<file path="src/rtl/baro_packetizer.sv">
// Barometric sensor packetizer: snapshots PROM coefficients and ADC result
// on a conversion trigger and streams a framed, checksummed byte packet.
module baro_packetizer #(
    parameter logic [7:0] HDR0      = 8'hA5,
    parameter logic [7:0] HDR1      = 8'h5A,
    parameter logic [7:0] DATA_TYPE = 8'h01,
    parameter logic [7:0] ERR_TYPE  = 8'hE1,
    parameter bit         PROM_EN   = 1'b1
) (
    input  logic        clk_in,
    input  logic        reset_n,
    input  logic [15:0] prom_data0,
    input  logic [15:0] prom_data1,
    input  logic [15:0] prom_data2,
    input  logic [15:0] prom_data3,
    input  logic [15:0] prom_data4,
    input  logic [23:0] adc_data,
    input  logic        data_ok,
    input  logic        i2c_error,
    output logic [7:0]  out_data,
    output logic        out_valid,
    input  logic        out_ready,
    output logic        busy,
    output logic [7:0]  seq_num,
    output logic [7:0]  drop_cnt
);

    typedef enum logic [2:0] {
        S_IDLE,
        S_HDR0,
        S_HDR1,
        S_TYPE,
        S_SEQ,
        S_PAYLOAD,
        S_CSUM
    } state_t;

    localparam logic [3:0] LAST_IDX = PROM_EN ? 4'd12 : 4'd2;

    state_t      r_state;
    logic        r_ok_q;
    logic        r_err_q;
    logic [15:0] r_c1, r_c2, r_c3, r_c4, r_c5;
    logic [23:0] r_adc;
    logic        r_is_err;
    logic [3:0]  r_idx;
    logic [7:0]  r_sum;
    logic [7:0]  r_data;
    logic        r_valid;
    logic [7:0]  r_seq;
    logic [7:0]  r_drop;

    state_t      w_state_nxt;
    logic        w_is_err_nxt;
    logic [3:0]  w_idx_nxt;
    logic [7:0]  w_sum_nxt;
    logic [7:0]  w_data_nxt;
    logic        w_valid_nxt;
    logic [7:0]  w_seq_nxt;
    logic [7:0]  w_drop_nxt;
    logic        w_cap;
    logic        w_ok_rise;
    logic        w_err_rise;
    logic        w_trig;
    logic        w_acc;
    logic [7:0]  w_sum_add;
    logic [3:0]  w_pay_sel;
    logic [7:0]  w_pay_byte;

    assign w_ok_rise  = data_ok & ~r_ok_q;
    assign w_err_rise = i2c_error & ~r_err_q;
    assign w_trig     = w_ok_rise | w_err_rise;
    assign w_acc      = r_valid & out_ready;
    assign w_sum_add  = r_sum + r_data;
    assign w_pay_sel  = (r_state == S_SEQ) ? 4'd0 : r_idx + 4'd1;

    // Payload byte selected for loading on the next accepted byte
    always_comb begin
        w_pay_byte = '0;
        if (PROM_EN) begin
            case (w_pay_sel)
                4'd0:    w_pay_byte = r_c1[15:8];
                4'd1:    w_pay_byte = r_c1[7:0];
                4'd2:    w_pay_byte = r_c2[15:8];
                4'd3:    w_pay_byte = r_c2[7:0];
                4'd4:    w_pay_byte = r_c3[15:8];
                4'd5:    w_pay_byte = r_c3[7:0];
                4'd6:    w_pay_byte = r_c4[15:8];
                4'd7:    w_pay_byte = r_c4[7:0];
                4'd8:    w_pay_byte = r_c5[15:8];
                4'd9:    w_pay_byte = r_c5[7:0];
                4'd10:   w_pay_byte = r_adc[23:16];
                4'd11:   w_pay_byte = r_adc[15:8];
                4'd12:   w_pay_byte = r_adc[7:0];
                default: w_pay_byte = '0;
            endcase
        end else begin
            case (w_pay_sel)
                4'd0:    w_pay_byte = r_adc[23:16];
                4'd1:    w_pay_byte = r_adc[15:8];
                4'd2:    w_pay_byte = r_adc[7:0];
                default: w_pay_byte = '0;
            endcase
        end
    end

    always_comb begin
        w_state_nxt  = r_state;
        w_is_err_nxt = r_is_err;
        w_idx_nxt    = r_idx;
        w_sum_nxt    = r_sum;
        w_data_nxt   = r_data;
        w_valid_nxt  = r_valid;
        w_seq_nxt    = r_seq;
        w_drop_nxt   = r_drop;
        w_cap        = 1'b0;

        if (w_trig && r_state != S_IDLE && r_drop != 8'hFF)
            w_drop_nxt = r_drop + 8'd1;

        unique case (r_state)
            S_IDLE: begin
                if (w_trig) begin
                    w_cap        = 1'b1;
                    w_is_err_nxt = w_err_rise;
                    w_sum_nxt    = '0;
                    w_data_nxt   = HDR0;
                    w_valid_nxt  = 1'b1;
                    w_state_nxt  = S_HDR0;
                end
            end
            S_HDR0: begin
                if (w_acc) begin
                    w_data_nxt  = HDR1;
                    w_state_nxt = S_HDR1;
                end
            end
            S_HDR1: begin
                if (w_acc) begin
                    w_data_nxt  = r_is_err ? ERR_TYPE : DATA_TYPE;
                    w_state_nxt = S_TYPE;
                end
            end
            S_TYPE: begin
                if (w_acc) begin
                    w_sum_nxt   = w_sum_add;
                    w_data_nxt  = r_seq;
                    w_state_nxt = S_SEQ;
                end
            end
            S_SEQ: begin
                if (w_acc) begin
                    w_sum_nxt = w_sum_add;
                    if (r_is_err) begin
                        w_data_nxt  = w_sum_add;
                        w_state_nxt = S_CSUM;
                    end else begin
                        w_idx_nxt   = '0;
                        w_data_nxt  = w_pay_byte;
                        w_state_nxt = S_PAYLOAD;
                    end
                end
            end
            S_PAYLOAD: begin
                if (w_acc) begin
                    w_sum_nxt = w_sum_add;
                    if (r_idx == LAST_IDX) begin
                        w_data_nxt  = w_sum_add;
                        w_state_nxt = S_CSUM;
                    end else begin
                        w_idx_nxt  = r_idx + 4'd1;
                        w_data_nxt = w_pay_byte;
                    end
                end
            end
            S_CSUM: begin
                if (w_acc) begin
                    w_data_nxt  = '0;
                    w_valid_nxt = 1'b0;
                    w_seq_nxt   = r_seq + 8'd1;
                    w_state_nxt = S_IDLE;
                end
            end
            default: begin
                w_valid_nxt = 1'b0;
                w_state_nxt = S_IDLE;
            end
        endcase
    end

    always_ff @(posedge clk_in or negedge reset_n) begin
        if (!reset_n) begin
            r_state  <= S_IDLE;
            r_ok_q   <= 1'b0;
            r_err_q  <= 1'b0;
            r_c1     <= '0;
            r_c2     <= '0;
            r_c3     <= '0;
            r_c4     <= '0;
            r_c5     <= '0;
            r_adc    <= '0;
            r_is_err <= 1'b0;
            r_idx    <= '0;
            r_sum    <= '0;
            r_data   <= '0;
            r_valid  <= 1'b0;
            r_seq    <= '0;
            r_drop   <= '0;
        end else begin
            r_state  <= w_state_nxt;
            r_ok_q   <= data_ok;
            r_err_q  <= i2c_error;
            r_is_err <= w_is_err_nxt;
            r_idx    <= w_idx_nxt;
            r_sum    <= w_sum_nxt;
            r_data   <= w_data_nxt;
            r_valid  <= w_valid_nxt;
            r_seq    <= w_seq_nxt;
            r_drop   <= w_drop_nxt;
            if (w_cap) begin
                r_c1  <= prom_data0;
                r_c2  <= prom_data1;
                r_c3  <= prom_data2;
                r_c4  <= prom_data3;
                r_c5  <= prom_data4;
                r_adc <= adc_data;
            end
        end
    end

    assign out_data  = r_data;
    assign out_valid = r_valid;
    assign busy      = (r_state != S_IDLE);
    assign seq_num   = r_seq;
    assign drop_cnt  = r_drop;

endmodule

</file>
<file path="config.mk">
export PLATFORM = ihp-sg13g2
export DESIGN_NAME = baro_packetizer
export DESIGN_NICKNAME = d
export VERILOG_FILES = /design/src/rtl/baro_packetizer.sv
export SDC_FILE = /design/constraint.sdc
export NUM_CORES = 1
export LEC_CHECK = 0
export ABC_AREA = 1
export BUFFER_PORTS_ARGS = -buffer_cell sg13g2_buf_2
export CORE_ASPECT_RATIO = 1.2
export CORE_MARGIN = 20
export CORE_UTILIZATION = 30
export CTS_CLUSTER_SIZE = 6
export DETAILED_ROUTE_END_ITERATION = 10
export PLACE_DENSITY_LB_ADDON = 0.25
export SYNTH_ARGS = -nofsm -noshare
export SYNTH_HDL_FRONTEND = slang
export SYNTH_SLANG_ARGS = --single-unit
</file>
<file path="constraint.sdc">
create_clock -name clk_in -period 2.7 [get_ports clk_in]
set_clock_uncertainty 0.1 [all_clocks]
set_input_delay 0.54 -clock clk_in [delete_from_list [all_inputs] [get_ports clk_in]]
set_output_delay 0.54 -clock clk_in [all_outputs]
set_load 0.01 [all_outputs]
</file>
==> results of run 1 <==
-- cells in the mapped netlist (all sizes together), types with 5 or more instances --
master / n / share of area
a22oi: 5 / 0.0043
inv: 67 / 0.030
buf: 17 / 0.012
nor4: 9 / 0.0077
mux2: 87 / 0.12
dfrbpq: 147 / 0.57
nand2: 86 / 0.052
a21oi: 37 / 0.027
nand3: 30 / 0.021
nor3: 15 / 0.014
nor2b: 52 / 0.039
nor2: 51 / 0.031
o21ai: 34 / 0.024
a221oi: 11 / 0.013
xnor2: 12 / 0.014
xor2: 14 / 0.016
-- power by group --
part	internal, mW	switching [mW]
Combinational	1.14	1.18
Sequential	4.32	0.406
Clock	1.77	0.784
-- state kept, by name (all words and copies together), names as in the netlist --
signal and flops:
r_adc 24, r_c1 16, r_c2 16, r_c3 16, r_c4 16, r_c5 16
drop_cnt 8, out_data 8, r_sum 8, seq_num 8, r_idx 4, r_state 3
out_valid 1, r_err_q 1, r_is_err 1, r_ok_q 1
-- critical path: cells and delay by family, from the launching register on --
family	cells	cell delay (ns)
buffers and inverters	5	0.93
AND/OR/NAND/NOR	3	0.27
multiplexers	1	0.20
flip-flops	1	0.26
-- stage by stage --
stage	setup WS, ns	std cells	power [mW]
after floorplan	1.04	683	6.30
after global placement	0.500	849	7.11
after detailed placement	0.444	849	7.12
after CTS	0.765	911	9.70
after global routing	0.607	911	10.1
final	0.820	911	9.60
-- cells by family after synthesis --
group / after synthesis
AO/OA/AOI/OAI: 88
AND/OR/NAND/NOR: 251
XOR/XNOR: 26
buffers and inverters: 84
flip-flops: 147
multiplexers: 87
-- layer usage --
| metal | vias up | track usage | part of all wire |
|---|---|---|---|
| Metal3 | 37 | 0.107 | 0.46 |
| Metal4 | 2 | 0 | 0.0086 |
| Metal2 | 2459 | 0.159 | 0.53 |
| Metal5 | - | 0 | 0.00057 |
| Metal1 | 2855 | - | - |
-- layout make-up --
| type | count | area (um2) |
|---|---|---|
| flip-flops and latches | 147 | 7200 |
| clock buffers | 49 | 1500 |
| multi-input cells | 452 | 5000 |
| inverters | 67 | 383 |
| fillers | 2666 | 26100 |
| clock inverters | 13 | 70.8 |
| repair buffers | 183 | 1570 |
-- path summary, 6_finish.rpt --
check                               to  cells after the start
hold / removal                 r_err_q                      1
max in group asynchronous    out_valid                      4
min in group asynchronous      r_c4[8]                      1
setup reg to reg               r_c1[8]                      9
setup / recovery               r_c1[8]                      9
hold reg to reg            drop_cnt[5]                      1
==> results.json, run 1 <==
{
  "status": "finished, violations left",
  "violations": "max-fanout violations",
  "globalplace.congestion": 0.517,
  "postCtsSetupBuffers": 0,
  "irDropWorstVdd_v": 0.00575,
  "dp_hpwl_mm": 23.8,
  "ys.flop_type": "dfrbpq_1",
  "ctsRootBufferMaster": "buf_8",
  "nNetsFinal": 1009,
  "io_buffers": 134,
  "wl_metal3_mm": 13.6,
  "coreArea_mm2": 0.0419,
  "powerDensity_mw_per_mm2": 610,
  "r2r_slack_ns": 0.82,
  "crit_chain": "nor2_2 -> inv_2 -> nor2_2 -> nand2_1 -> buf_1 -> buf_1 -> buf_1 -> buf_1 -> mux2_1",
  "syn_avg_cell_area_um2": 18.6,
  "ant_nets": 0,
  "timing.slew.headroom": 0.851,
  "synth_xor_area_frac": 0.0296,
  "grt_pass1_wl_mm": 43.4,
  "crit_top_cell": "buf_1",
  "muxShareOfSynthArea": 0.124,
  "drc": 0,
  "start_util": 0.304,
  "clkSlewWorstSetupHoldPaths_ns": 0.03,
  "worst_pin_slew_ns": 0.372,
  "clock_latency_ns": 0.36,
  "pin_count": 135,
  "antenna_cells": 0,
  "hold_viol_final": 0,
  "cp.arrival_ns": 2.02,
  "wl_metal4_um": 257,
  "antenna_found_initial": 0,
  "grt_max_degree": 17,
  "seq_area_frac_synth": 0.565,
  "dpl_cell_area_mm2": 0.0142,
  "slowest_delay_ns": 0.26,
  "slew_violations": 0,
  "dieWidth_um": 228,
  "syn_nets": 792,
  "drive_gt1_frac": 0.245,
  "detail_route.wl_per_cell_um": 32.6,
  "ctsHtreeMaxLevel": 5,
  "syn_area_mm2": 0.0127,
  "power_leakage_nw": 1730,
  "holdCritStartpoint": "i2c_error",
  "fin_crit_sh": 0.696,
  "area_growth_pct": 23.6,
  "hold_ws_ns": 0.173,
  "cp_max_fo": 7,
  "fin_setup_tns_ns": 0,
  "slowest_stage": "dfrbpq_1",
  "grt_usage": 0.0652,
  "finalSetupViolCount": 0,
  "cp-end-kind": "flip-flop",
  "layout_commonest_cell": "dfrbpq_1",
  "path_class": "reg2reg",
  "drt-metal2-wl_mm": 15.9,
  "cts_sinks": 147,
  "die_area_mm2": 0.0606,
  "yosys.area_share.simple": 0.171,
  "stdcell_area_mm2": 0.0157,
  "yosysWarnings": 1,
  "dieHeight_um": 266,
  "netlist_instances": 683,
  "min_period_ns": 1.88,
  "drtIter0Drc": 185,
  "ys_ff_latch": 147,
  "fmax_mhz": 532,
  "cts_tree": "done",
  "r2r_start": "r_state[0]",
  "final_cell_mix": "147 x dfrbpq_1, 136 x buf_2, 87 x mux2_1",
  "routed_via_density": 5.88,
  "row_count": 59,
  "fin_util": 0.376,
  "drv_fanout": 1,
  "synth_compound_area_frac": 0.0688,
  "rsz0062_at_grt": "false",
  "synth_cell_types": 29,
  "wl_mm": 29.7,
  "startpoint_type": "flip-flop",
  "cts.repair.resized": 0,
  "grt-ovfl-total": 0,
  "crit_start": "r_state[0]",
  "synth_comb_area_leader": "simple AND/OR/NAND/NOR gates",
  "crit_required_ns": 2.84,
  "cts_hold_buf": 0,
  "grt_pass1_vias": 5985,
  "min_path_type": "in2reg",
  "clockBufferDepth": 3,
  "cap_violations": 0,
  "firstDrtPassIters": 4,
  "cts_inserted_buffers": 49,
  "via_count": 5353,
  "n_tap_cell": 0
}
Power figures use the tool's default switching activity.
==> run 2: changes to the inputs <==
- ABC_AREA: 1 -> 0
- clock period: 2.7 -> 1.6 ns (I/O delays scaled with it)
==> run 2 against run 1 <==
- the flow still finishes with violations (max-fanout violations)
- total power up 82%
- die area up 5.7%
- via count up 12%
- cell count up 8.0%
- global-route usage up 0.17 points
- critical path depth unchanged
- clock power up 68%
- fmax up 21%
- register-to-register slack worse by 0.78 ns
- worst setup slack worse by 0.78 ns
- core utilization up 1.6 points
- non-clock buffer count up 94
- critical endpoint is now out_data[5]
- largest power group unchanged
==> results.json, run 2 <==
{
  "ff2ff_path_depth": 9,
  "cts_tree": "done",
  "min_period_ns": 1.56,
  "clockBufferDepth": 3,
  "slowest_stage": "o21ai_1",
  "dieWidth_um": 234,
  "ctsHtreeMaxLevel": 5,
  "path_class": "reg2reg",
  "grt_use_metal3": 0.110,
  "fill_cells": 2777,
  "syn_avg_cell_area_um2": 19.7,
  "cap_violations": 0,
  "hold_depth": 2,
  "coreArea_mm2": 0.0447,
  "detail_route.wl_per_cell_um": 32.6,
  "dpl_cell_area_mm2": 0.0155,
  "grt_max_degree": 17,
  "synth_xor_area_frac": 0.0288,
  "r2r_end": "out_data[5]",
  "cts_sinks": 147,
  "crit_chain": "buf_2 -> nor2_2 -> nand3_1 -> o21ai_1 -> nand2b_2 -> nor2_1 -> a221oi_1 -> a21o_1 -> a22oi_1",
  "top_register": "r_adc",
  "ys_ff_latch": 147,
  "via_count": 5970,
  "die_area_mm2": 0.0640,
  "status": "finished, violations left",
  "r2r_start": "r_idx[0]",
  "ys_top_cells_by_count": "147 x dfrbpq_1, 114 x mux2_1, 48 x o21ai_1",
  "metal2_usage": 0.162,
  "cp.arrival_ns": 1.71,
  "hold_path_end": "r_c5[13]",
  "worst_pin_slew_ns": 0.242,
  "yosys.area_share.simple": 0.121,
  "power_leakage_nw": 1820,
  "fin_crit_sh": 0.974,
  "violations": "max-fanout violations",
  "firstDrtPassIters": 4,
  "n_tap_cell": 0,
  "ys.flop_type": "dfrbpq_1",
  "antenna_cells": 0,
  "timing.slew.headroom": 0.904,
  "fmax_mhz": 641,
  "grt_pass1_wl_mm": 47.4,
  "ant_nets": 0,
  "fin_util": 0.392,
  "clkSlewWorstSetupHoldPaths_ns": 0.03,
  "synthTopCellsByArea": "dfrbpq_1 53%, mux2_1 15%, o21ai_1 3.2%",
  "synth_comb_area_leader": "multiplexers",
  "cp_max_fo": 7,
  "largest_reg_flops": 24,
  "drive_gt1_frac": 0.262,
  "syn_nets": 798,
  "pin_count": 135,
  "layout_commonest_cell": "buf_2",
  "nNetsFinal": 1082,
  "netlist_instances": 689,
  "slowest_delay_ns": 0.22,
  "hold_viol_final": 0,
  "slew_violations": 0,
  "io_buffers": 134,
  "wl_mm": 32.0,
  "globalplace.congestion": 0.534,
  "routed_via_density": 6.07,
  "rsz0062_at_grt": "true",
  "startpoint_type": "flip-flop",
  "synth.most_common_cell": "dfrbpq_1",
  "holdCritStartpoint": "prom_data4[13]",
  "fin_ws_ns": 0.0409,
  "synth_top_area_frac": 0.529,
  "seq_area_frac_synth": 0.529,
  "cts_inserted_buffers": 49,
  "synth_compound_area_frac": 0.103,
  "start_util": 0.304,
  "powerDensity_mw_per_mm2": 996,
  "stdcell_area_mm2": 0.0175,
  "antenna_found_initial": 0,
  "synth_cell_types": 35,
  "drv_fanout": 1,
  "grt_usage": 0.0670,
  "min_path_type": "in2reg",
  "dp_hpwl_mm": 25.8,
  "syn_area_mm2": 0.0136,
  "irDropWorstVdd_v": 0.0201,
  "r2r_slack_ns": 0.04,
  "yosysWarnings": 1,
  "crit_required_ns": 1.75,
  "muxShareOfSynthArea": 0.172,
  "final_cell_mix": "153 x buf_2, 143 x dfrbpq_1, 114 x mux2_1",
  "ctsRootBufferMaster": "buf_8",
  "row_count": 61,
  "pre_cts_ws_ns": -0.0488,
  "grt-ovfl-total": 0,
  "dieHeight_um": 273,
  "metal4_usage": 0.00118,
  "busiest_layer": "Metal2",
  "cp-end-kind": "flip-flop",
  "finalSetupViolCount": 0,
  "drtIter0Drc": 291,
  "area_growth_pct": 28.8,
  "yosys.area.top_type": "dfrbpq_1",
  "fin_setup_tns_ns": 0,
  "finalPower_mw": 17.5,
  "drc": 0,
  "clock_latency_ns": 0.38,
  "grt_pass1_vias": 6418
}
[run 2: cell count changes in the layout (fill, tap and decap cells not counted), sizes merged, moves of 25 or more]
cell   previous run  this run
nand2            86        46
inv              80        41
a22oi             5        30
nor2b            52        12
mux2             87       114
buf             232       316
[run 2: layout make-up]
class / count / area [um2] / share of cell area
multi-input combinational: 470 / 5830 / 0.333
clock inverter: 13 / 70.8 / 0.00404
timing repair buffer: 277 / 2740 / 0.157
clock buffer: 49 / 1500 / 0.0859
sequential: 147 / 7210 / 0.411
inverter: 28 / 160 / 0.00911
[run 2: what timing repair did]
| action | 4_1_cts | 5_1_grt |
|---|---|---|
| hold buffers | 2 | 8 |
| endpoints found under the hold margin | 2 | 8 |
| pin swaps | 1 | 16 |
| setup buffers | 2 | 15 |
| endpoints found under the setup margin | 3 | 50 |
| cloned | 0 | 0 |
| gates resized for setup | 9 | 26 |
[run 2: worst max-delay path by stage]
stage	startpoint	end	slack, ns
after floorplan	r_state[2]	out_data[5]	0.15
after global placement	data_ok	r_adc[23]	-0.006
after detailed placement	data_ok	r_c2[4]	-0.05
after CTS	r_state[2]	busy	0.01
after global routing	r_idx[0]	out_data[3]	-0.008
final	r_idx[0]	out_data[5]	0.04
[run 2: cell families (layout without fill, tap and decap cells)]
family          after synthesis  after routing
compound gates              136            136
simple gates                186            186
xor+xnor                     27             27
flops                       147            147
mux                         121            121
buf+inv                      72            367
[run 2: per-stage QoR]
step | instances | hold WS [ns]
2_1_floorplan | 689 | 0.192
3_3_place_gp | 893 | 0.185
3_5_place_dp | 895 | 0.183
4_1_cts | 961 | 0.00799
5_1_grt | 984 | 0.000684
6_report | 984 | 0.0360
[run 2: metal layers]
| layer | wire [um] | share of wire |
|---|---|---|
| Metal2 | 16900 | 0.53 |
| Metal5 | 0 | 0 |
| Metal3 | 14300 | 0.45 |
| Metal4 | 751 | 0.023 |
[run 2: power breakdown]
group	total, mW	internal [mW]	switching (mW)
sequential	8.11	7.31	0.799
clock	4.29	2.99	1.30
combinational	5.06	2.76	2.30
[run 2: worst max-delay path: cells and delay by family, from the launching register on]
kind,cells,cell delay (ns)
simple gates,4,0.41
flops,1,0.20
buf+inv,1,0.13
compound gates,4,0.60
